This run uses the IHP SG13G2 PDK with a modified .lib file. The gates' delay, capacitance and power values were changed, so the results differ from those of the original IHP SG13G2. The other PDK files (.lef, .gds, wire RC) are unchanged.

--- src/rtl/blur_line_ctrl_pkg.sv ---
`default_nettype none
// blur_line_ctrl_pkg: shared constants, state encoding and ring-pointer helpers
// for the 5x5 blur line-buffer sequencer.  Rev 1.0
package blur_line_ctrl_pkg;
  localparam int LINE_W_DEF  = 640;
  localparam int FRAME_H_DEF = 480;
  localparam int NBUF        = 5;
  localparam int CNT_W       = 10;
  localparam int PTR_W       = 3;

  typedef enum logic [1:0] {
    IDLE   = 2'd0,
    FILL   = 2'd1,
    STREAM = 2'd2
  } state_t;

  localparam logic [NBUF-1:0][NBUF-1:0] WE_ONEHOT = {
    5'b10000, 5'b01000, 5'b00100, 5'b00010, 5'b00001
  };

  function automatic logic [PTR_W-1:0] ptr_inc(input logic [PTR_W-1:0] p);
    return (p == PTR_W'(NBUF - 1)) ? '0 : p + 1'b1;
  endfunction
endpackage
`default_nettype wire

--- src/rtl/blur_pos_counter.sv ---
`default_nettype none
// blur_pos_counter: column/row position of the pixel being accepted, with
// line-end and frame-end strobes.  Rev 1.0
module blur_pos_counter
  import blur_line_ctrl_pkg::*;
#(
  parameter int LINE_W  = LINE_W_DEF,
  parameter int FRAME_H = FRAME_H_DEF
) (
  input  logic             clk,
  input  logic             reset_n,
  input  logic             i_adv,
  input  logic             i_clr,
  output logic [CNT_W-1:0] o_col,
  output logic [CNT_W-1:0] o_row,
  output logic             o_line_end,
  output logic             o_frame_end
);
  logic [CNT_W-1:0] r_col;
  logic [CNT_W-1:0] r_row;

  // A restarting pixel is itself (0,0), so the clear acts on the current position.
  assign o_col       = i_clr ? '0 : r_col;
  assign o_row       = i_clr ? '0 : r_row;
  assign o_line_end  = (o_col == CNT_W'(LINE_W - 1));
  assign o_frame_end = o_line_end && (o_row == CNT_W'(FRAME_H - 1));

  always_ff @(posedge clk or negedge reset_n) begin
    if (!reset_n) begin
      r_col <= '0;
      r_row <= '0;
    end else if (i_adv) begin
      if (o_line_end) begin
        r_col <= '0;
        r_row <= o_frame_end ? '0 : o_row + 1'b1;
      end else begin
        r_col <= o_col + 1'b1;
        r_row <= o_row;
      end
    end
  end
endmodule
`default_nettype wire

--- src/rtl/blur_line_ctrl.sv ---
`default_nettype none
// blur_line_ctrl: pixel-stream sequencer driving the five-row buffer ring of a
// 5x5 blur kernel (write/read enables, oldest-row index, window valid).  Rev 1.0
module blur_line_ctrl
  import blur_line_ctrl_pkg::*;
#(
  parameter int LINE_W  = LINE_W_DEF,
  parameter int FRAME_H = FRAME_H_DEF
) (
  input  logic             clk,
  input  logic             reset_n,
  input  logic             frame_start,
  input  logic             pix_valid,
  input  logic [7:0]       pix_data,
  output logic [7:0]       buf_data,
  output logic [NBUF-1:0]  buf_write_en,
  output logic             buf_read_en,
  output logic [PTR_W-1:0] row_sel,
  output logic             win_valid,
  output logic [CNT_W-1:0] col,
  output logic [CNT_W-1:0] row,
  output logic             busy
);
  state_t           r_state;
  state_t           w_state_nxt;
  logic             w_accept;
  logic             w_restart;
  logic             w_read;
  logic             w_line_end;
  logic             w_frame_end;
  logic [CNT_W-1:0] w_col;
  logic [CNT_W-1:0] w_row;
  logic [PTR_W-1:0] r_wr_ptr;
  logic [PTR_W-1:0] w_ptr;

  assign w_accept  = pix_valid & ((r_state != IDLE) | frame_start);
  assign w_restart = w_accept & frame_start;
  assign w_ptr     = w_restart ? '0 : r_wr_ptr;

  blur_pos_counter #(
    .LINE_W  (LINE_W),
    .FRAME_H (FRAME_H)
  ) u_pos (
    .clk         (clk),
    .reset_n     (reset_n),
    .i_adv       (w_accept),
    .i_clr       (w_restart),
    .o_col       (w_col),
    .o_row       (w_row),
    .o_line_end  (w_line_end),
    .o_frame_end (w_frame_end)
  );

  always_ff @(posedge clk or negedge reset_n) begin
    if (!reset_n) r_state <= IDLE;
    else          r_state <= w_state_nxt;
  end

  always_comb begin
    w_state_nxt = r_state;
    w_read      = 1'b0;
    if (w_restart) begin
      w_state_nxt = FILL;
    end else if (w_accept) begin
      case (r_state)
        FILL:    if (w_line_end && (w_row == CNT_W'(3))) w_state_nxt = STREAM;
        STREAM: begin
          w_read = 1'b1;
          if (w_frame_end) w_state_nxt = IDLE;
        end
        default: w_state_nxt = r_state;
      endcase
    end
  end

  // Strobes clear on idle cycles; position and oldest-row index hold.
  always_ff @(posedge clk or negedge reset_n) begin
    if (!reset_n) begin
      r_wr_ptr     <= '0;
      buf_data     <= '0;
      buf_write_en <= '0;
      buf_read_en  <= 1'b0;
      win_valid    <= 1'b0;
      row_sel      <= '0;
      col          <= '0;
      row          <= '0;
      busy         <= 1'b0;
    end else begin
      busy         <= (w_state_nxt != IDLE);
      buf_write_en <= '0;
      buf_read_en  <= 1'b0;
      win_valid    <= 1'b0;
      if (w_accept) begin
        buf_data     <= pix_data;
        buf_write_en <= WE_ONEHOT[w_ptr];
        buf_read_en  <= w_read;
        win_valid    <= w_read && (w_col >= CNT_W'(4));
        row_sel      <= ptr_inc(w_ptr);
        col          <= w_col;
        row          <= w_row;
        r_wr_ptr     <= w_line_end ? ptr_inc(w_ptr) : w_ptr;
      end
    end
  end
endmodule
`default_nettype wire

--- config.mk ---
export PLATFORM = ihp-sg13g2
export DESIGN_NAME = blur_line_ctrl
export DESIGN_NICKNAME = d
export VERILOG_FILES = /design/src/rtl/blur_line_ctrl_pkg.sv /design/src/rtl/blur_pos_counter.sv /design/src/rtl/blur_line_ctrl.sv
export SDC_FILE = /design/constraint.sdc
export NUM_CORES = 1
export LEC_CHECK = 0
export BUFFER_PORTS_ARGS = -buffer_cell sg13g2_buf_2
export CAP_MARGIN = 25
export CORE_MARGIN = 24
export CORE_UTILIZATION = 60
export DETAILED_ROUTE_END_ITERATION = 7
export GPL_TIMING_DRIVEN = 0
export LIB_FILES = /design/modified/sg13g2_stdcell_typ_1p20V_25C.lib
export PLACE_DENSITY = 0.93
export RECOVER_POWER = 50
export SLEW_MARGIN = 15
export SYNTH_ARGS = -nofsm -noshare
export SYNTH_HDL_FRONTEND = slang
export SYNTH_SLANG_ARGS = --single-unit
--- constraint.sdc ---
create_clock -name clk -period 2.8 [get_ports clk]
set_input_delay 0.56 -clock clk [delete_from_list [all_inputs] [get_ports clk]]
set_output_delay 0.56 -clock clk [all_outputs]
set_load 0.005 [all_outputs]
--- ihp-sg13g2_excerpts/config.mk ---
# From ihp-sg13g2/config.mk (excerpt)
# The design's config.mk overrides what is set with ?=.
export DONT_USE_CELLS += \
sg13g2_lgcp_1 \
sg13g2_sighold \
sg13g2_slgcp_1 \
sg13g2_dfrbp_2
export IO_PLACER_V ?= Metal2
export IO_PLACER_H ?= Metal3
export MIN_ROUTING_LAYER    ?= Metal2
export MAX_ROUTING_LAYER    ?= Metal5
--- ihp-sg13g2_excerpts/tech.lef ---
# From ihp-sg13g2/lef/sg13g2_tech.lef (excerpt)
LAYER Metal1
  TYPE ROUTING ;
  DIRECTION HORIZONTAL ;
  PITCH 0.42 ;
  WIDTH 0.16 ;
END Metal1
LAYER Metal2
  TYPE ROUTING ;
  DIRECTION VERTICAL ;
  PITCH 0.48 ;
  WIDTH 0.20 ;
END Metal2
LAYER Metal3
  TYPE ROUTING ;
  DIRECTION HORIZONTAL ;
  PITCH 0.42 ;
  WIDTH 0.20 ;
END Metal3
LAYER Metal4
  TYPE ROUTING ;
  DIRECTION VERTICAL ;
  PITCH 0.48 ;
  WIDTH 0.20 ;
END Metal4
LAYER Metal5
  TYPE ROUTING ;
  DIRECTION HORIZONTAL ;
  PITCH 0.42 ;
  WIDTH 0.20 ;
END Metal5
# From ihp-sg13g2/lef/sg13g2_stdcell.lef (excerpt)
SITE CoreSite
  CLASS CORE ;
  SIZE 0.48 BY 3.78 ;
END CoreSite
--- ihp-sg13g2_excerpts/setRC.tcl ---
# From ihp-sg13g2/setRC.tcl (excerpt)
# kohm/um and pF/um, for estimates until the routed wires are extracted.
set_layer_rc -layer Metal2 -resistance 2.53519E-03 -capacitance 1.69121E-04
set_layer_rc -layer Metal3 -resistance 1.54329E-03 -capacitance 1.82832E-04
set_layer_rc -layer Metal4 -resistance 6.31424E-04 -capacitance 1.66454E-04
set_layer_rc -layer Metal5 -resistance 6.84051E-04 -capacitance 8.57431E-05
set_wire_rc -signal -resistance 2.07259E-03 -capacitance 1.73072E-04
set_wire_rc -clock -resistance 2.48603E-03 -capacitance 1.44812E-04
--- ihp-sg13g2_excerpts/modified/cells.lib ---
/* modified .lib (not the original values) */
/* An excerpt, not the whole library; the values are the modified ones that the flow read. It holds,
   for a selection of cell families, the type with the most total area after synthesis (run 1). It
   also covers part of the worst setup path after layout (run 1). Delay tables are given for some
   arcs of that path, cut to the rows and columns near its slews and loads. Further tables are
   examples, with their first few index points only. Other cells, attributes and tables are omitted.
   */
/* /design/modified/sg13g2_stdcell_typ_1p20V_25C.lib (modified) */
library (sg13g2_stdcell_typ_1p20V_25C) {
  delay_model : table_lookup;
  capacitive_load_unit (1,pf);
  leakage_power_unit : "1pW";
  time_unit : "1ns";
  voltage_unit : "1V";
  nom_voltage : 1.2;
  power_lut_template (POWER_7x7ds1) {
    variable_1 : input_transition_time;
    variable_2 : total_output_net_capacitance;
  }
  lu_table_template (TIMING_DELAY_7x7ds1) {
    variable_1 : input_net_transition;
    variable_2 : total_output_net_capacitance;
  }
  power_lut_template (passive_POWER_7x1ds1) {
    variable_1 : input_transition_time;
  }
  cell (sg13g2_a21oi_1) {
    area : 9.072;
    cell_leakage_power : 145.386;
    pin (Y) {
      direction : "output";
      function : "!((A1*A2)+B1)";
      timing () {
        related_pin : "A1";
        timing_sense : negative_unate;
        timing_type : combinational;
        cell_rise (TIMING_DELAY_7x7ds1) {
          index_1 ("0.0186, 0.0966, 0.174");
          index_2 ("0.001, 0.0234, 0.039");
          values ( \
            "0.0333062, 0.126879, 0.190803", \
            "0.0515799, 0.149925, 0.214149", \
            "0.061583, 0.169301, 0.234343" \
          );
        }
      }
    }
    pin (A1) {
      direction : "input";
      capacitance : 0.002381;
      rise_capacitance : 0.00235888;
      fall_capacitance : 0.00240312;
    }
    pin (A2) {
      direction : "input";
      capacitance : 0.0024091;
      rise_capacitance : 0.0024457;
      fall_capacitance : 0.0023725;
    }
    pin (B1) {
      direction : "input";
      capacitance : 0.00227385;
      rise_capacitance : 0.00232955;
      fall_capacitance : 0.00221815;
    }
  }
  cell (sg13g2_and4_1) {
    area : 14.5152;
    cell_leakage_power : 203.558;
    pin (X) {
      direction : "output";
      function : "(A*B*C*D)";
      timing () {
        related_pin : "A";
        timing_sense : positive_unate;
        timing_type : combinational;
        cell_rise (TIMING_DELAY_7x7ds1) {
          index_1 ("0.0186, 0.0966");
          index_2 ("0.001, 0.0234");
          values ( \
            "0.101267, 0.175018", \
            "0.128035, 0.202398" \
          );
        }
      }
    }
    pin (A) {
      direction : "input";
      capacitance : 0.00218019;
      rise_capacitance : 0.00216789;
      fall_capacitance : 0.00219249;
    }
    pin (B) {
      direction : "input";
      capacitance : 0.00229613;
      rise_capacitance : 0.00232784;
      fall_capacitance : 0.00226441;
    }
    pin (C) {
      direction : "input";
      capacitance : 0.00229189;
      rise_capacitance : 0.00233217;
      fall_capacitance : 0.00225162;
    }
    pin (D) {
      direction : "input";
      capacitance : 0.00229922;
      rise_capacitance : 0.00234818;
      fall_capacitance : 0.00225025;
    }
  }
  cell (sg13g2_buf_1) {
    area : 7.2576;
    cell_leakage_power : 166.579;
    pin (X) {
      direction : "output";
      function : "A";
      timing () {
        related_pin : "A";
        timing_sense : positive_unate;
        timing_type : combinational;
        cell_rise (TIMING_DELAY_7x7ds1) {
          index_1 ("0.0186, 0.0966, 0.174, 0.3294");
          index_2 ("0.001, 0.0234, 0.039, 0.0648");
          values ( \
            "0.055168, 0.128, 0.176369, 0.256209", \
            "0.0921015, 0.165643, 0.214091, 0.293806", \
            "0.115205, 0.189565, 0.237921, 0.31777", \
            "0.147528, 0.225001, 0.273266, 0.352755" \
          );
        }
      }
    }
    pin (A) {
      direction : "input";
      capacitance : 0.00244446;
      rise_capacitance : 0.00247615;
      fall_capacitance : 0.00241277;
    }
  }
  cell (sg13g2_buf_2) {
    area : 9.072;
    pin (X) {
      direction : "output";
      function : "A";
      timing () {
        related_pin : "A";
        timing_sense : positive_unate;
        timing_type : combinational;
        cell_fall (TIMING_DELAY_7x7ds1) {
          index_1 ("0.0186, 0.0966, 0.174");
          index_2 ("0.001, 0.0468, 0.078");
          values ( \
            "0.0677629, 0.13605, 0.175054", \
            "0.108035, 0.177765, 0.216863", \
            "0.134512, 0.206357, 0.245624" \
          );
        }
      }
    }
    pin (A) {
      direction : "input";
      capacitance : 0.0028288;
      rise_capacitance : 0.00287604;
      fall_capacitance : 0.00278156;
    }
  }
  cell (sg13g2_dfrbpq_1) {
    area : 48.9888;
    cell_leakage_power : 576.883;
    pin (Q) {
      direction : "output";
      function : "IQ";
      timing () {
        related_pin : "CLK";
        timing_sense : non_unate;
        timing_type : rising_edge;
        cell_rise (TIMING_DELAY_7x7ds1) {
          index_1 ("0.0186, 0.0966, 0.174");
          index_2 ("0.001, 0.0234");
          values ( \
            "0.159438, 0.225987", \
            "0.197761, 0.264896", \
            "0.223943, 0.290955" \
          );
        }
      }
    }
    pin (CLK) {
      direction : "input";
      capacitance : 0.00243732;
      rise_capacitance : 0.00261303;
      fall_capacitance : 0.00223232;
      internal_power () {
        rise_power (passive_POWER_7x1ds1) {
          index_1 ("0.0186, 0.0966");
          values ( \
            "0.0131457, 0.012686" \
          );
        }
      }
    }
    pin (D) {
      direction : "input";
      capacitance : 0.00124927;
      rise_capacitance : 0.00124039;
      fall_capacitance : 0.00125815;
    }
    pin (RESET_B) {
      direction : "input";
      capacitance : 0.00447626;
      rise_capacitance : 0.004485;
      fall_capacitance : 0.00446897;
    }
    ff (IQ,IQN) {
      clear : "RESET_B'";
      clocked_on : "CLK";
      next_state : "D";
    }
  }
  cell (sg13g2_inv_1) {
    area : 5.4432;
    cell_leakage_power : 81.2741;
    pin (Y) {
      direction : "output";
      function : "!(A)";
      timing () {
        related_pin : "A";
        timing_sense : negative_unate;
        timing_type : combinational;
        cell_rise (TIMING_DELAY_7x7ds1) {
          index_1 ("0.0186, 0.0966");
          index_2 ("0.001, 0.0234");
          values ( \
            "0.0195365, 0.0806521", \
            "0.0378417, 0.12101" \
          );
        }
      }
    }
    pin (A) {
      direction : "input";
      capacitance : 0.00229396;
      rise_capacitance : 0.00233536;
      fall_capacitance : 0.00225257;
    }
  }
  cell (sg13g2_mux2_1) {
    area : 18.144;
    cell_leakage_power : 214.315;
    pin (X) {
      direction : "output";
      function : "(!S*A0)+(S*A1)";
      timing () {
        related_pin : "A0";
        timing_sense : positive_unate;
        timing_type : combinational;
        cell_rise (TIMING_DELAY_7x7ds1) {
          index_1 ("0.0186, 0.0966, 0.174");
          index_2 ("0.001, 0.0234, 0.039");
          values ( \
            "0.080873, 0.153164, 0.198604", \
            "0.117227, 0.189858, 0.235397", \
            "0.141965, 0.215511, 0.261196" \
          );
        }
      }
    }
    pin (A0) {
      direction : "input";
      capacitance : 0.00208541;
      rise_capacitance : 0.00211726;
      fall_capacitance : 0.00205356;
    }
    pin (A1) {
      direction : "input";
      capacitance : 0.00216346;
      rise_capacitance : 0.00219518;
      fall_capacitance : 0.00213174;
    }
    pin (S) {
      direction : "input";
      capacitance : 0.00378773;
      rise_capacitance : 0.00382244;
      fall_capacitance : 0.00375302;
    }
  }
  cell (sg13g2_nand2_1) {
    area : 7.2576;
    cell_leakage_power : 87.7452;
    pin (Y) {
      direction : "output";
      function : "!(A*B)";
      internal_power () {
        related_pin : "B";
        rise_power (POWER_7x7ds1) {
          index_1 ("0.0186, 0.0966, 0.174");
          index_2 ("0.001, 0.0234");
          values ( \
            "0.00295395, 0.00317737", \
            "0.00272294, 0.00297123", \
            "0.00289911, 0.00287784" \
          );
        }
      }
    }
    pin (A) {
      direction : "input";
      capacitance : 0.00213559;
      rise_capacitance : 0.00216645;
      fall_capacitance : 0.00210472;
    }
    pin (B) {
      direction : "input";
      capacitance : 0.00220381;
      rise_capacitance : 0.00229106;
      fall_capacitance : 0.00211655;
    }
  }
  cell (sg13g2_nand2b_1) {
    area : 9.072;
    pin (Y) {
      direction : "output";
      function : "!(!A_N*B)";
      timing () {
        related_pin : "A_N";
        timing_sense : positive_unate;
        timing_type : combinational;
        cell_rise (TIMING_DELAY_7x7ds1) {
          index_1 ("0.0966, 0.174");
          index_2 ("0.001, 0.0234, 0.039");
          values ( \
            "0.0760426, 0.134822, 0.173722", \
            "0.0947628, 0.154079, 0.192918" \
          );
        }
      }
    }
    pin (A_N) {
      direction : "input";
      capacitance : 0.00165921;
      rise_capacitance : 0.00168135;
      fall_capacitance : 0.00163707;
    }
    pin (B) {
      direction : "input";
      capacitance : 0.00223877;
      rise_capacitance : 0.00232635;
      fall_capacitance : 0.00215121;
    }
  }
  cell (sg13g2_nor2_1) {
    area : 7.2576;
    cell_leakage_power : 60.5342;
    pin (Y) {
      direction : "output";
      function : "!(A+B)";
    }
    pin (A) {
      direction : "input";
      capacitance : 0.00276702;
      rise_capacitance : 0.00274108;
      fall_capacitance : 0.00279295;
    }
    pin (B) {
      direction : "input";
      capacitance : 0.00265634;
      rise_capacitance : 0.00272342;
      fall_capacitance : 0.00258926;
    }
  }
  cell (sg13g2_nor3_1) {
    area : 9.072;
    pin (Y) {
      direction : "output";
      function : "!(A+B+C)";
      timing () {
        related_pin : "C";
        timing_sense : negative_unate;
        timing_type : combinational;
        cell_rise (TIMING_DELAY_7x7ds1) {
          index_1 ("0.0186, 0.0966");
          index_2 ("0.001, 0.0234");
          values ( \
            "0.0544203, 0.253344", \
            "0.0791287, 0.282467" \
          );
        }
      }
    }
    pin (A) {
      direction : "input";
      capacitance : 0.00273999;
      rise_capacitance : 0.00270282;
      fall_capacitance : 0.00277716;
    }
    pin (B) {
      direction : "input";
      capacitance : 0.00275026;
      rise_capacitance : 0.00274151;
      fall_capacitance : 0.00275901;
    }
    pin (C) {
      direction : "input";
      capacitance : 0.00263787;
      rise_capacitance : 0.00270832;
      fall_capacitance : 0.00256742;
    }
  }
  cell (sg13g2_o21ai_1) {
    area : 9.072;
    cell_leakage_power : 125.374;
    pin (Y) {
      direction : "output";
      function : "!((A1+A2)*B1)";
      timing () {
        related_pin : "A1";
        timing_sense : negative_unate;
        timing_type : combinational;
        cell_fall (TIMING_DELAY_7x7ds1) {
          index_1 ("0.0966, 0.174, 0.3294");
          index_2 ("0.001, 0.0234");
          values ( \
            "0.0812655, 0.195976", \
            "0.0997735, 0.228991", \
            "0.123732, 0.282549" \
          );
        }
      }
      internal_power () {
        related_pin : "B1";
        rise_power (POWER_7x7ds1) {
          index_1 ("0.0186, 0.0966, 0.174");
          index_2 ("0.001, 0.0234");
          values ( \
            "0.00284813, 0.00371182", \
            "0.0025902, 0.00331488", \
            "0.00283957, 0.00307161" \
          );
        }
      }
    }
    pin (A1) {
      direction : "input";
      capacitance : 0.0034727;
      rise_capacitance : 0.00356811;
      fall_capacitance : 0.00337729;
    }
    pin (A2) {
      direction : "input";
      capacitance : 0.00344082;
      rise_capacitance : 0.00363337;
      fall_capacitance : 0.00324827;
    }
    pin (B1) {
      direction : "input";
      capacitance : 0.00330592;
      rise_capacitance : 0.00339861;
      fall_capacitance : 0.00321323;
    }
  }
  cell (sg13g2_or4_1) {
    area : 14.5152;
    cell_leakage_power : 93.0817;
    pin (X) {
      direction : "output";
      function : "(A+B+C+D)";
      timing () {
        related_pin : "A";
        timing_sense : positive_unate;
        timing_type : combinational;
        cell_rise (TIMING_DELAY_7x7ds1) {
          index_1 ("0.0186, 0.0966");
          index_2 ("0.001, 0.0234, 0.039");
          values ( \
            "0.0857885, 0.174233, 0.230348", \
            "0.1405, 0.22875, 0.284884" \
          );
        }
      }
    }
    pin (A) {
      direction : "input";
      capacitance : 0.00219967;
      rise_capacitance : 0.00221087;
      fall_capacitance : 0.00218848;
    }
    pin (B) {
      direction : "input";
      capacitance : 0.00212258;
      rise_capacitance : 0.00215241;
      fall_capacitance : 0.00209275;
    }
    pin (C) {
      direction : "input";
      capacitance : 0.00209473;
      rise_capacitance : 0.00213806;
      fall_capacitance : 0.00205141;
    }
    pin (D) {
      direction : "input";
      capacitance : 0.00202495;
      rise_capacitance : 0.00211358;
      fall_capacitance : 0.00193631;
    }
  }
  cell (sg13g2_xnor2_1) {
    area : 14.5152;
    cell_leakage_power : 245.406;
    pin (Y) {
      direction : "output";
      function : "!(A^B)";
      timing () {
        related_pin : "A";
        timing_sense : non_unate;
        timing_type : combinational;
        cell_rise (TIMING_DELAY_7x7ds1) {
          index_1 ("0.0186, 0.0966");
          index_2 ("0.001, 0.0234, 0.039");
          values ( \
            "0.0451488, 0.154724, 0.229368", \
            "0.0680084, 0.181424, 0.25637" \
          );
        }
      }
    }
    pin (A) {
      direction : "input";
      capacitance : 0.0047223;
      rise_capacitance : 0.00475018;
      fall_capacitance : 0.00469442;
    }
    pin (B) {
      direction : "input";
      capacitance : 0.00427418;
      rise_capacitance : 0.00429207;
      fall_capacitance : 0.00425629;
    }
  }
}
# results with the modified .lib
== The excerpt's cells in the synthesized netlist (run 1) ==
{| class="wikitable"
|+ Cells by type
! cell !! number !! area of all instances (um^2)
|-
| dfrbpq_1 || 64 || 3135.3
|-
| nand2_1 || 46 || 333.8
|-
| o21ai_1 || 34 || 308.4
|-
| mux2_1 || 13 || 235.9
|-
| nor2_1 || 20 || 145.2
|-
| a21oi_1 || 14 || 127.0
|-
| buf_1 || 12 || 87.1
|-
| and4_1 || 5 || 72.6
|-
| inv_1 || 12 || 65.3
|-
| nor3_1 || 7 || 63.5
|-
| or4_1 || 4 || 58.1
|-
| xnor2_1 || 4 || 58.1
|-
| nand2b_1 || 4 || 36.3
|-
| buf_2 || 1 || 9.1
|-
| other types (16) || 62 || 700.2
|-
| all cells || 302 || 5435.8
|}

== Cell delays on the worst setup path of the routed design (run 1) ==
With extracted wires. A load is pins plus wire; the timer also models wire resistance, so a delay can differ from the table's value at that load.

* Kind: input to register
* Arrival at the input port: 0.5600 ns

{| class="wikitable"
|+ Arcs
! cell !! arc !! edges !! input wire delay (ns) !! slew at the input (ns) !! fanout !! load (pF) !! arc delay (ns)
|-
| buf_2 || A to X || fall to fall || 0.0000 || 0.0001 || 5 || 0.0216 || 0.0885
|-
| nor3_1 || C to Y || fall to rise || 0.0004 || 0.0492 || 3 || 0.0110 || 0.1541
|-
| nand2b_1 || A_N to Y || rise to rise || 0.0001 || 0.1699 || 1 || 0.0032 || 0.0995
|-
| buf_1 || A to X || rise to rise || 0.0000 || 0.0366 || 6 || 0.0231 || 0.1355
|-
| buf_2 || A to X || rise to rise || 0.0002 || 0.1116 || 3 || 0.0181 || 0.1386
|-
| buf_1 || A to X || rise to rise || 0.0001 || 0.0550 || 8 || 0.0482 || 0.2219
|-
| buf_1 || A to X || rise to rise || 0.0014 || 0.2233 || 3 || 0.0235 || 0.2011
|-
| buf_1 || A to X || rise to rise || 0.0002 || 0.1146 || 8 || 0.0463 || 0.2414
|-
| o21ai_1 || A1 to Y || rise to fall || 0.0014 || 0.2146 || 1 || 0.0042 || 0.1257
|}

* Arrival time: 1.9702 ns
* Data required time: 3.0443 ns
* Path slack: 1.0742 ns

# results with the modified .lib
==> flow_metrics.tcl, run 1 <==
set metrics [dict create \
    outcome "complete, but fails checks" \
    violations "max-fanout violations" \
    startpoint "frame_start" \
    synth_area_leaders "dfrbpq_1, nand2_1, o21ai_1, mux2_1, nor2_1" \
    rsz0062_at_grt "false" \
    cts_resized 0 \
    metal2_length_um 5680 \
    crit_fanout 8 \
    num_vias 2595 \
    drive_gt1_share_pct 13.4 \
    synth_seq_cells 64 \
    required_ps 3040 \
    routed.top_layer "Metal5" \
    r2r_start "r_state[0]$_DFF_PN0_" \
    nWellTaps 0 \
    slew_violations 0 \
    ys_warn_count 1 \
    cts_root_buffer "buf_4" \
    final_hold_viol_count 0 \
    synth_nets 314 \
    first_pass_iters 4 \
    grt_start_max_net_pins 17 \
    core_sq_um 8620 \
    detail-route-antenna-nets 0 \
    cts.sinks 64 \
    multi_input_area_sq_um 2120 \
    tns_ps 0 \
    clkLatencyLatePin_ps 390 \
    cts_hold_buf 0 \
    synth_cell_types 30 \
    pin_count 51 \
    area_growth_pct 18.7 \
    rr_worst_depth 8 \
    syn_area_per_cell_sq_um 18.0 \
    viasPerCell 6.54 \
    die_h_um 143 \
    cts.clk_slew.worst_paths_ps 40 \
    clock_skew_ps 10.1 \
    regArea_sq_um 3140 \
    wl_um 11300 \
    die_x_um 143 \
    timing.slew.headroom_pct 90.0 \
    grt_overflow 0 \
    drv_cap 0 \
    hold_path.class "flop to flop" \
    min_period_ps 1730 \
    wl_per_cell_um 28.3 \
    final_util_pct 74.8 \
    seq_area_frac_synth_pct 57.7 \
    synth_top_cell_area_share_pct 57.7 \
    fmax_mhz 579 \
    antenna_found_initial 0 \
    routed-wl-metal3_um 4920 \
    power.density_nw_per_um2 386 \
    gp_congestion 0.508 \
    hpwlAfterDp_um 8800 \
    worstSetupEndpointType "flop" \
    fin_crit_sh_pct 61.6 \
    dieArea_sq_um 20500 \
    wl_metal4_um 633 \
    p_leak_uw 0.223 \
    criticalPathCategory "input pin to flop" \
    port_buffers 50 \
    start_util_pct 63.0 \
    rows 24 \
    synth_ff_type "dfrbpq_1" \
    antennaDiodeCount 0 \
    grt_pass1_wl_um 17500 \
    gr-usage-all-layers_pct 7.89 \
    cp_data_arrival_time_ps 1970 \
    min_path_cells 1 \
    yosysTopAreaCell "dfrbpq_1" \
    netlist_area_sq_um 5440 \
    numCtsBuffers 17 \
    drtIter0Drc 230 \
    first_global_vias 2615 \
    ir_drop_mv 2.80 \
    min-delay-start "col[3]$_DFFE_PN0P_" \
    drv_fanout 1 \
    synth_cells 302 \
    clk_path_buf_depth 2 \
    cts_setup_buffers 0 \
    nNetsFinal 411 \
    ctsHtreeMaxLevel 4 \
    drc 0 \
    worst_slew_pin_slew_ps 252 \
    setup_violations 0 \
    fill_cells 379 \
    start_kind "input pin" \
    cts_tree "built" \
]
## routing by layer
layer   vias up  track usage [%]
Metal2     1167             19.9
Metal1     1307                -
Metal5        -                0
Metal3      117             12.2
Metal4        4            0.412
## state kept, by name, summed over array words and instances, names as in the netlist
register,flops
col,10
busy,1
buf_data,8
win_valid,1
row,10
buf_write_en,5
buf_read_en,1
u_pos.r_row,10
row_sel,3
u_pos.r_col,10
r_wr_ptr,3
r_state,2
## placed cells by master, fill, tap and decap left out
| cell | instances |
|---|---|
| mux2_1 | 13 |
| buf_4 | 2 |
| nand3_1 | 11 |
| and2_1 | 7 |
| a22oi_1 | 4 |
| a21o_1 | 5 |
| and3_1 | 3 |
| buf_1 | 59 |
| nand4_1 | 11 |
| or4_1 | 4 |
| nor3_2 | 1 |
| or2_1 | 3 |
| nor2b_1 | 2 |
| buf_8 | 16 |
| nor4_2 | 2 |
| dfrbpq_1 | 64 |
| nor2_1 | 20 |
| o21ai_1 | 34 |
| buf_2 | 32 |
| inv_1 | 12 |
| nor4_1 | 5 |
| xor2_1 | 4 |
| nand2_1 | 46 |
| nor3_1 | 7 |
| a221oi_1 | 1 |
| a21oi_1 | 14 |
| or3_1 | 1 |
| nand2b_1 | 4 |
| and4_1 | 5 |
| nand3b_1 | 1 |
| xnor2_1 | 4 |
## critical path: stages
cell and delay [ps]:
buf_2 90, nor3_1 150, nand2b_1 100, buf_1 140, buf_2 140, buf_1 220, buf_1 200, buf_1 240
o21ai_1 130
## through the flow
stage / instance area, sq um / power [uW] / worst slack [ps] / hold slack, ps / instances
floorplan: 5440 / 1630 / 1400 / 270 / 302
finish: 6450 / 2490 / 1070 / 280 / 397
detailed placement: 6090 / 1710 / 711 / 272 / 380
global route: 6450 / 2560 / 932 / 299 / 397
CTS: 6480 / 2500 / 1090 / 283 / 397
global placement: 5890 / 1690 / 1010 / 271 / 352
## kinds of logic after synthesis
logic type             Yosys count  share of synthesized area (%)
AND/OR/NAND/NOR                133                           22.4
AO/OA/AOI/OAI                   58                           10.2
buffers and inverters           26                           3.24
multiplexers                    13                           4.34
flip-flops                      64                           57.7
XOR/XNOR                         8                           2.14
## cells in the mapped netlist (5+ instances only)
library cell,n
a21oi_1,14
nor4_1,5
nand4_1,11
buf_1,12
dfrbpq_1,64
a21o_1,5
nor2_1,20
nand3_1,11
and2_1,7
o21ai_1,34
nand2_1,46
mux2_1,13
and4_1,5
nor3_1,7
inv_1,12
## final timing paths
kind | to | slack [ps]
worst max register to register | row[2]$_DFFE_PN0P_ | 1110
min in group asynchronous | buf_write_en[2]$_DFF_PN0_ | 690
worst min-delay path | col[3]$_DFFE_PN0P_ | 280
worst max-delay path | row[2]$_DFFE_PN0P_ | 1070
worst min register to register | col[3]$_DFFE_PN0P_ | 280
max in group asynchronous | buf_read_en$_DFF_PN0_ | 1540
## cell type report
type                       instances  area share [%]
clock buffer                      17            6.08
inverter                          12            1.01
timing repair buffer              78            9.65
multi-input combinational        212            32.9
buffer                            14            1.72
sequential                        64            48.6
## where the power goes
| group | internal (uW) | total, uW | switching, uW |
|---|---|---|---|
| Sequential | 1530 | 1550 | 25.4 |
| Combinational | 73.8 | 139 | 65.5 |
| Clock | 562 | 798 | 236 |
| Total | 2160 | 2490 | 327 |
Note: power is estimated with default switching activity, not from simulation.
==> inputs of run 2 (changes only) <==
--- a/config.mk
+++ b/config.mk
@@ -5,14 +5,15 @@
 export SDC_FILE = /design/constraint.sdc
 export NUM_CORES = 1
 export LEC_CHECK = 0
+export ABC_AREA = 1
 export BUFFER_PORTS_ARGS = -buffer_cell sg13g2_buf_2
 export CAP_MARGIN = 25
 export CORE_MARGIN = 24
-export CORE_UTILIZATION = 60
+export CORE_UTILIZATION = 56
 export DETAILED_ROUTE_END_ITERATION = 7
 export GPL_TIMING_DRIVEN = 0
 export LIB_FILES = /design/modified/sg13g2_stdcell_typ_1p20V_25C.lib
-export PLACE_DENSITY = 0.93
+export PLACE_DENSITY = 0.89
 export RECOVER_POWER = 50
 export SLEW_MARGIN = 15
 export SYNTH_ARGS = -nofsm -noshare
==> constraint.sdc (replaced) <==
create_clock -name clk -period 1.7 [get_ports clk]
set_input_delay 0.34 -clock clk [delete_from_list [all_inputs] [get_ports clk]]
set_output_delay 0.34 -clock clk [all_outputs]
set_load 0.005 [all_outputs]
# results with the modified .lib
==> run 2 against run 1 <==
The run still ends with max-fanout violations unresolved. Via count decreased by 4.4%. Die area grew 3.1%. First-iteration DRC count decreased by 18%. Count of clock-buffer cells in the layout did not move. Highest routed layer unchanged.
==> flow_metrics.tcl, run 2 <==
set metrics [dict create \
    synth.most_common_cell "dfrbpq_1" \
    final_cell_mix "dfrbpq_1, inv_1, buf_1, nor2_1, nand2_1" \
    slowest_stage "buf_1" \
    numCtsBuffers 17 \
    use_metal2_pct 18.6 \
    fill_cells 422 \
    top_usage_layer "Metal2" \
    netlist_area_sq_um 5310 \
    required_ps 1960 \
    min_period_ps 1460 \
    core_sq_um 9160 \
    final_hold_viol_count 0 \
    die_x_um 145 \
    antenna_found_initial 0 \
    cts_root_buffer "buf_4" \
    drv_fanout 1 \
    drc 0 \
    ctsHtreeMaxLevel 4 \
    syn_area_per_cell_sq_um 17.3 \
    dp_cells 379 \
    cp_cell_sequence "nor2_1 -> a21oi_1 -> buf_1 -> buf_1 -> buf_1 -> buf_1 -> mux2_1" \
    first_pass_iters 4 \
    start_kind "flop" \
    start_util_pct 58.0 \
    drtIter0Drc 189 \
    cts_hold_buf 0 \
    slew_violations 0 \
    clk_path_buf_depth 2 \
    worstSetupEndpointType "flop" \
    outcome "complete, but fails checks" \
    cts.sinks 64 \
    synth_top_cell_area_share_pct 59.0 \
    power.density_nw_per_um2 694 \
    drive_gt1_share_pct 15.7 \
    crit_fanout 8 \
    gr-usage-all-layers_pct 7.08 \
    violations "max-fanout violations" \
    fin_area_sq_um 6290 \
    criticalPathCategory "flop to flop" \
    first_global_vias 2456 \
    die_h_um 145 \
    grt_pass1_wl_um 16400 \
    wl_per_cell_um 26.7 \
    clkLatencyLatePin_ps 380 \
    rows 25 \
    num_vias 2482 \
    synth_ff_type "dfrbpq_1" \
    worst_slew_pin_slew_ps 263 \
    max_stage_delay_ps 240 \
    cp_data_arrival_time_ps 1710 \
    regArea_sq_um 3140 \
    synth_common_cells "dfrbpq_1, inv_1, nor2_1" \
    detail-route-antenna-nets 0 \
    cts.clk_slew.worst_paths_ps 40 \
    port_buffers 50 \
    ir_drop_mv 5.31 \
    synth_cell_types 27 \
    dieArea_sq_um 21100 \
    fmax_mhz 687 \
    synth_cells 307 \
    clock_skew_ps 4.79 \
    grt_overflow 0 \
    fin_crit_sh_pct 85.7 \
    ys_warn_count 1 \
    setup_violations 0 \
    cts_tree "built" \
    cp_common_cell "buf_1" \
    wl_um 10600 \
    use_metal3_pct 10.4 \
    area_growth_pct 18.3 \
    drv_cap 0 \
    p_leak_uw 0.286 \
    viasPerCell 6.27 \
    placed_area_sq_um 5930 \
    nWellTaps 0 \
    rsz0062_at_grt "false" \
    yosysTopAreaCell "dfrbpq_1" \
    grt_start_max_net_pins 17 \
    final_cells 396 \
    grtUsagemetal4_pct 0.236 \
    final_util_pct 68.6 \
    cts_resized 0 \
    timing.slew.headroom_pct 89.5 \
    synth_nets 319 \
    multi_input_area_sq_um 1830 \
    cts_setup_buffers 0 \
    nNetsFinal 410 \
    synth_seq_cells 64 \
    hpwlAfterDp_um 8140 \
    final_common_cell "dfrbpq_1" \
    synth_area_leaders "dfrbpq_1, mux2_1, a21oi_1, inv_1, nor2_1" \
    seq_area_frac_synth_pct 59.0 \
    gp_congestion 0.497 \
    pin_count 51 \
    antennaDiodeCount 0 \
    hold_path.class "input pin to flop" \
]
[run 2: cell types whose count changed in the layout (fill, tap and decap cells not counted), moves of 4 or more]
| cell | before | now |
|---|---|---|
| a21oi_1 | 14 | 29 |
| and2_1 | 7 | 1 |
| and4_1 | 5 | 0 |
| buf_1 | 59 | 47 |
| inv_1 | 12 | 48 |
| mux2_1 | 13 | 18 |
| nand2_1 | 46 | 34 |
| nand2_2 | 0 | 4 |
| nand3_1 | 11 | 7 |
| nand4_1 | 11 | 5 |
| nor2_1 | 20 | 36 |
| nor4_1 | 5 | 1 |
| o21ai_1 | 34 | 9 |
| or4_1 | 4 | 0 |
[run 2: per-layer routing]
metal / wire length (um) / vias to the layer above / share of wire (%)
Metal5: 43 / - / 0.41
Metal4: 582 / 7 / 5.5
Metal3: 4240 / 106 / 40
Metal2: 5690 / 1141 / 54
Metal1: - / 1228 / -
[run 2: cell type report]
| type | count | share of cell area (%) |
|---|---|---|
| Sequential cell | 64 | 49.9 |
| Multi-Input combinational cell | 184 | 29.1 |
| Timing Repair Buffer | 72 | 9.26 |
| Clock buffer | 17 | 6.23 |
| Inverter | 50 | 4.39 |
| Buffer | 9 | 1.15 |
[run 2: where the power goes]
part           switching [uW]  internal (uW)
logic                     169            214
registers                47.6           2620
clock network             388            925
total                     605           3760
[run 2: logic make-up (layout without fill, tap and decap cells)]
kind of cell / Yosys count / in the layout / synth area share, %
compound gates: 51 / 51 / 9.42
buf+inv: 59 / 148 / 6.56
simple gates: 108 / 108 / 16.9
mux: 18 / 18 / 6.15
flops: 64 / 64 / 59.0
xor+xnor: 7 / 7 / 1.91
[run 2: final timing paths]
kind / slack [ps] / to / start / depth (start not counted)
max: 240 / row[5]$_DFFE_PN0P_ / r_state[0]$_DFF_PN0_ / 7
min: 140 / buf_read_en$_DFF_PN0_ / frame_start / 2
max reg2reg: 240 / row[5]$_DFFE_PN0P_ / r_state[0]$_DFF_PN0_ / 7
min reg2reg: 270 / row[2]$_DFFE_PN0P_ / row[2]$_DFFE_PN0P_ / 2
max in group asynchronous: 780 / col[1]$_DFFE_PN0P_ / reset_n / 4
min in group asynchronous: 310 / u_pos.r_col[4]$_DFFE_PN0P_ / reset_n / 2
[run 2: worst max-delay path: cells and delay by family (launching register included)]
family | cells | cell delay (ps)
buf+inv | 4 | 750
compound gates | 1 | 110
mux | 1 | 220
flops | 1 | 210
simple gates | 1 | 50
[run 2: metrics by stage]
step	TNS [ps]	hold slack, ps	setup slack (ps)	power, uW
5_1_grt	0	98.3	65.0	4500
6_report	0	140	244	4360
3_5_place_dp	-358	267	-75.6	3090
3_3_place_gp	0	261	166	3050
2_1_floorplan	0	248	453	2890
4_1_cts	0	119	223	4390
==> inputs of run 3 (changes only) <==
--- a/config.mk
+++ b/config.mk
@@ -8,12 +8,12 @@
 export ABC_AREA = 1
 export BUFFER_PORTS_ARGS = -buffer_cell sg13g2_buf_2
 export CAP_MARGIN = 25
-export CORE_MARGIN = 24
-export CORE_UTILIZATION = 56
+export CORE_MARGIN = 20
+export CORE_UTILIZATION = 40
 export DETAILED_ROUTE_END_ITERATION = 7
 export GPL_TIMING_DRIVEN = 0
 export LIB_FILES = /design/modified/sg13g2_stdcell_typ_1p20V_25C.lib
-export PLACE_DENSITY = 0.89
+export PLACE_DENSITY = 0.68
 export RECOVER_POWER = 50
 export SLEW_MARGIN = 15
 export SYNTH_ARGS = -nofsm -noshare
# results with the modified .lib
==> run 3 against run 2 <==
Sequential share of layout area grew 0.20 points. Critical path type unchanged. Global-route usage shrank 1.3 points. Utilization shrank 19 points. Largest power group unchanged. Cell count shrank 0.25%. Design area shrank 0.40%. The run still ends with max-fanout violations unresolved. Non-clock buffer count shrank 1. Highest routed layer is now Metal4. Die area grew 14%.
==> flow_metrics.tcl, run 3 (same netlist as run 2, synthesis figures left out) <==
set metrics [dict create \
    outcome "complete, but fails checks" \
    violations "max-fanout violations" \
    min_path_cells 2 \
    first_pass_iters 6 \
    fmax_mhz 682 \
    grt_pass1_wl_um 15300 \
    clock_skew_ps 4.59 \
    rows 29 \
    cts_root_buffer "buf_4" \
    dp_cells 378 \
    grt_overflow 0 \
    die_x_um 155 \
    drive_gt1_share_pct 13.4 \
    tns_ps 0 \
    cts.sinks 64 \
    final_cells 395 \
    start_kind "flop" \
    setup_violations 0 \
    regArea_sq_um 3140 \
    p_leak_uw 0.557 \
    slew_violations 0 \
    cp_data_arrival_time_ps 1710 \
    start_util_pct 42.2 \
    ir_drop_mv 9.50 \
    placed_area_sq_um 5920 \
    drc 0 \
    worstSetupEndpointType "flop" \
    fill_cells 753 \
    antennaDiodeCount 0 \
    drv_fanout 1 \
    hold_path_end "buf_read_en$_DFF_PN0_" \
    cp_common_cell "buf_1" \
    pin_count 51 \
    final_cell_mix "dfrbpq_1, buf_1, inv_1, nor2_1, nand2_1" \
    viasPerCell 5.83 \
    wl_um 9870 \
    use_metal2_pct 14.5 \
    clk_path_buf_depth 2 \
    numCtsBuffers 17 \
    criticalPathCategory "flop to flop" \
    final_hold_viol_count 0 \
    nWellTaps 0 \
    r2r_start "r_state[0]$_DFF_PN0_" \
    ctsHtreeMaxLevel 4 \
    drv_cap 0 \
    top_usage_layer "Metal2" \
    crit_fanout 8 \
    min-delay-start "frame_start" \
    timing.slew.headroom_pct 90.4 \
    area_growth_pct 17.9 \
    rrSetupSlack_ps 230 \
    grt_start_max_net_pins 17 \
    rsz0062_at_grt "false" \
    antenna_found_initial 0 \
    regToRegEndpoint "u_pos.r_col[8]$_DFFE_PN0P_" \
    hpwlAfterDp_um 7820 \
    fin_crit_sh_pct 86.2 \
    dieArea_sq_um 24100 \
    wl_per_cell_um 25.0 \
    use_metal3_pct 9.17 \
    multi_input_area_sq_um 1830 \
    hold_path.class "input pin to flop" \
    num_vias 2304 \
    gr-usage-all-layers_pct 5.76 \
    gp_congestion 0.487 \
    max_stage_delay_ps 250 \
    core_sq_um 12600 \
    slowest_stage "buf_1" \
    rr_worst_depth 8 \
    die_h_um 155 \
    final_common_cell "dfrbpq_1" \
    cts_resized 0 \
    cp_cell_sequence "nor2_1 -> a21oi_1 -> buf_1 -> buf_1 -> buf_1 -> buf_1 -> nand3_1 -> a22oi_1" \
    cts.clk_slew.worst_paths_ps 30 \
    cts_setup_buffers 0 \
    power.density_nw_per_um2 695 \
    grtUsagemetal4_pct 0 \
    clkLatencyLatePin_ps 380 \
    fin_area_sq_um 6260 \
    final_util_pct 49.8 \
    cts_tree "built" \
    first_global_vias 2370 \
    required_ps 1950 \
    detail-route-antenna-nets 0 \
    drtIter0Drc 78 \
    port_buffers 50 \
    nNetsFinal 409 \
    worst_slew_pin_slew_ps 242 \
    cts_hold_buf 0 \
    finalHoldWorstSlack_ps 130 \
    min_period_ps 1470 \
]
run 3: cell count changes in the layout (fill, tap and decap cells not counted), sizes merged:
| cell | previous run | this run |
|---|---|---|
| buf | 98 | 97 |
run 3: stage by stage:
step | power, uW | setup WS (ps)
global placement | 3060 | 135
detailed placement | 3080 | -74.2
CTS | 4390 | 201
global route | 4490 | 104
floorplan | 2890 | 453
finish | 4350 | 235
run 3: critical path: cells and delay by family, from the launching register on:
kind / cells / cell delay [ps]
buf+inv: 4 / 820
flops: 1 / 190
compound gates: 2 / 180
simple gates: 2 / 150
run 3: per-layer routing:
layer	share of wire, %	routed length, um
Metal5	0	0
Metal3	43	4280
Metal4	1.8	181
Metal2	55	5410
run 3: cell type report:
type / count / share of cell area (%)
flip-flops and latches: 64 / 50.1
plain buffers: 9 / 1.16
repair buffers: 71 / 8.95
multi-input cells: 184 / 29.2
clock buffers: 17 / 6.26
inverters: 50 / 4.40
run 3: worst max path at each step:
stage,slack [ps],to,from,cells past startpoint
6_report,230,u_pos.r_col[8]$_DFFE_PN0P_,r_state[0]$_DFF_PN0_,8
4_1_cts,200,u_pos.r_col[8]$_DFFE_PN0P_,r_state[0]$_DFF_PN0_,8
3_5_place_dp,-70,u_pos.r_row[7]$_DFFE_PN0P_,frame_start,13
2_1_floorplan,450,u_pos.r_row[6]$_DFFE_PN0P_,pix_valid,9
5_1_grt,100,u_pos.r_col[8]$_DFFE_PN0P_,r_state[0]$_DFF_PN0_,8
3_3_place_gp,130,u_pos.r_row[8]$_DFFE_PN0P_,frame_start,10
run 3: power breakdown:
group	internal (uW)	switching (uW)	total, uW
registers	2620	45.3	2660
clock network	925	391	1320
logic	209	161	369
total	3750	597	4350
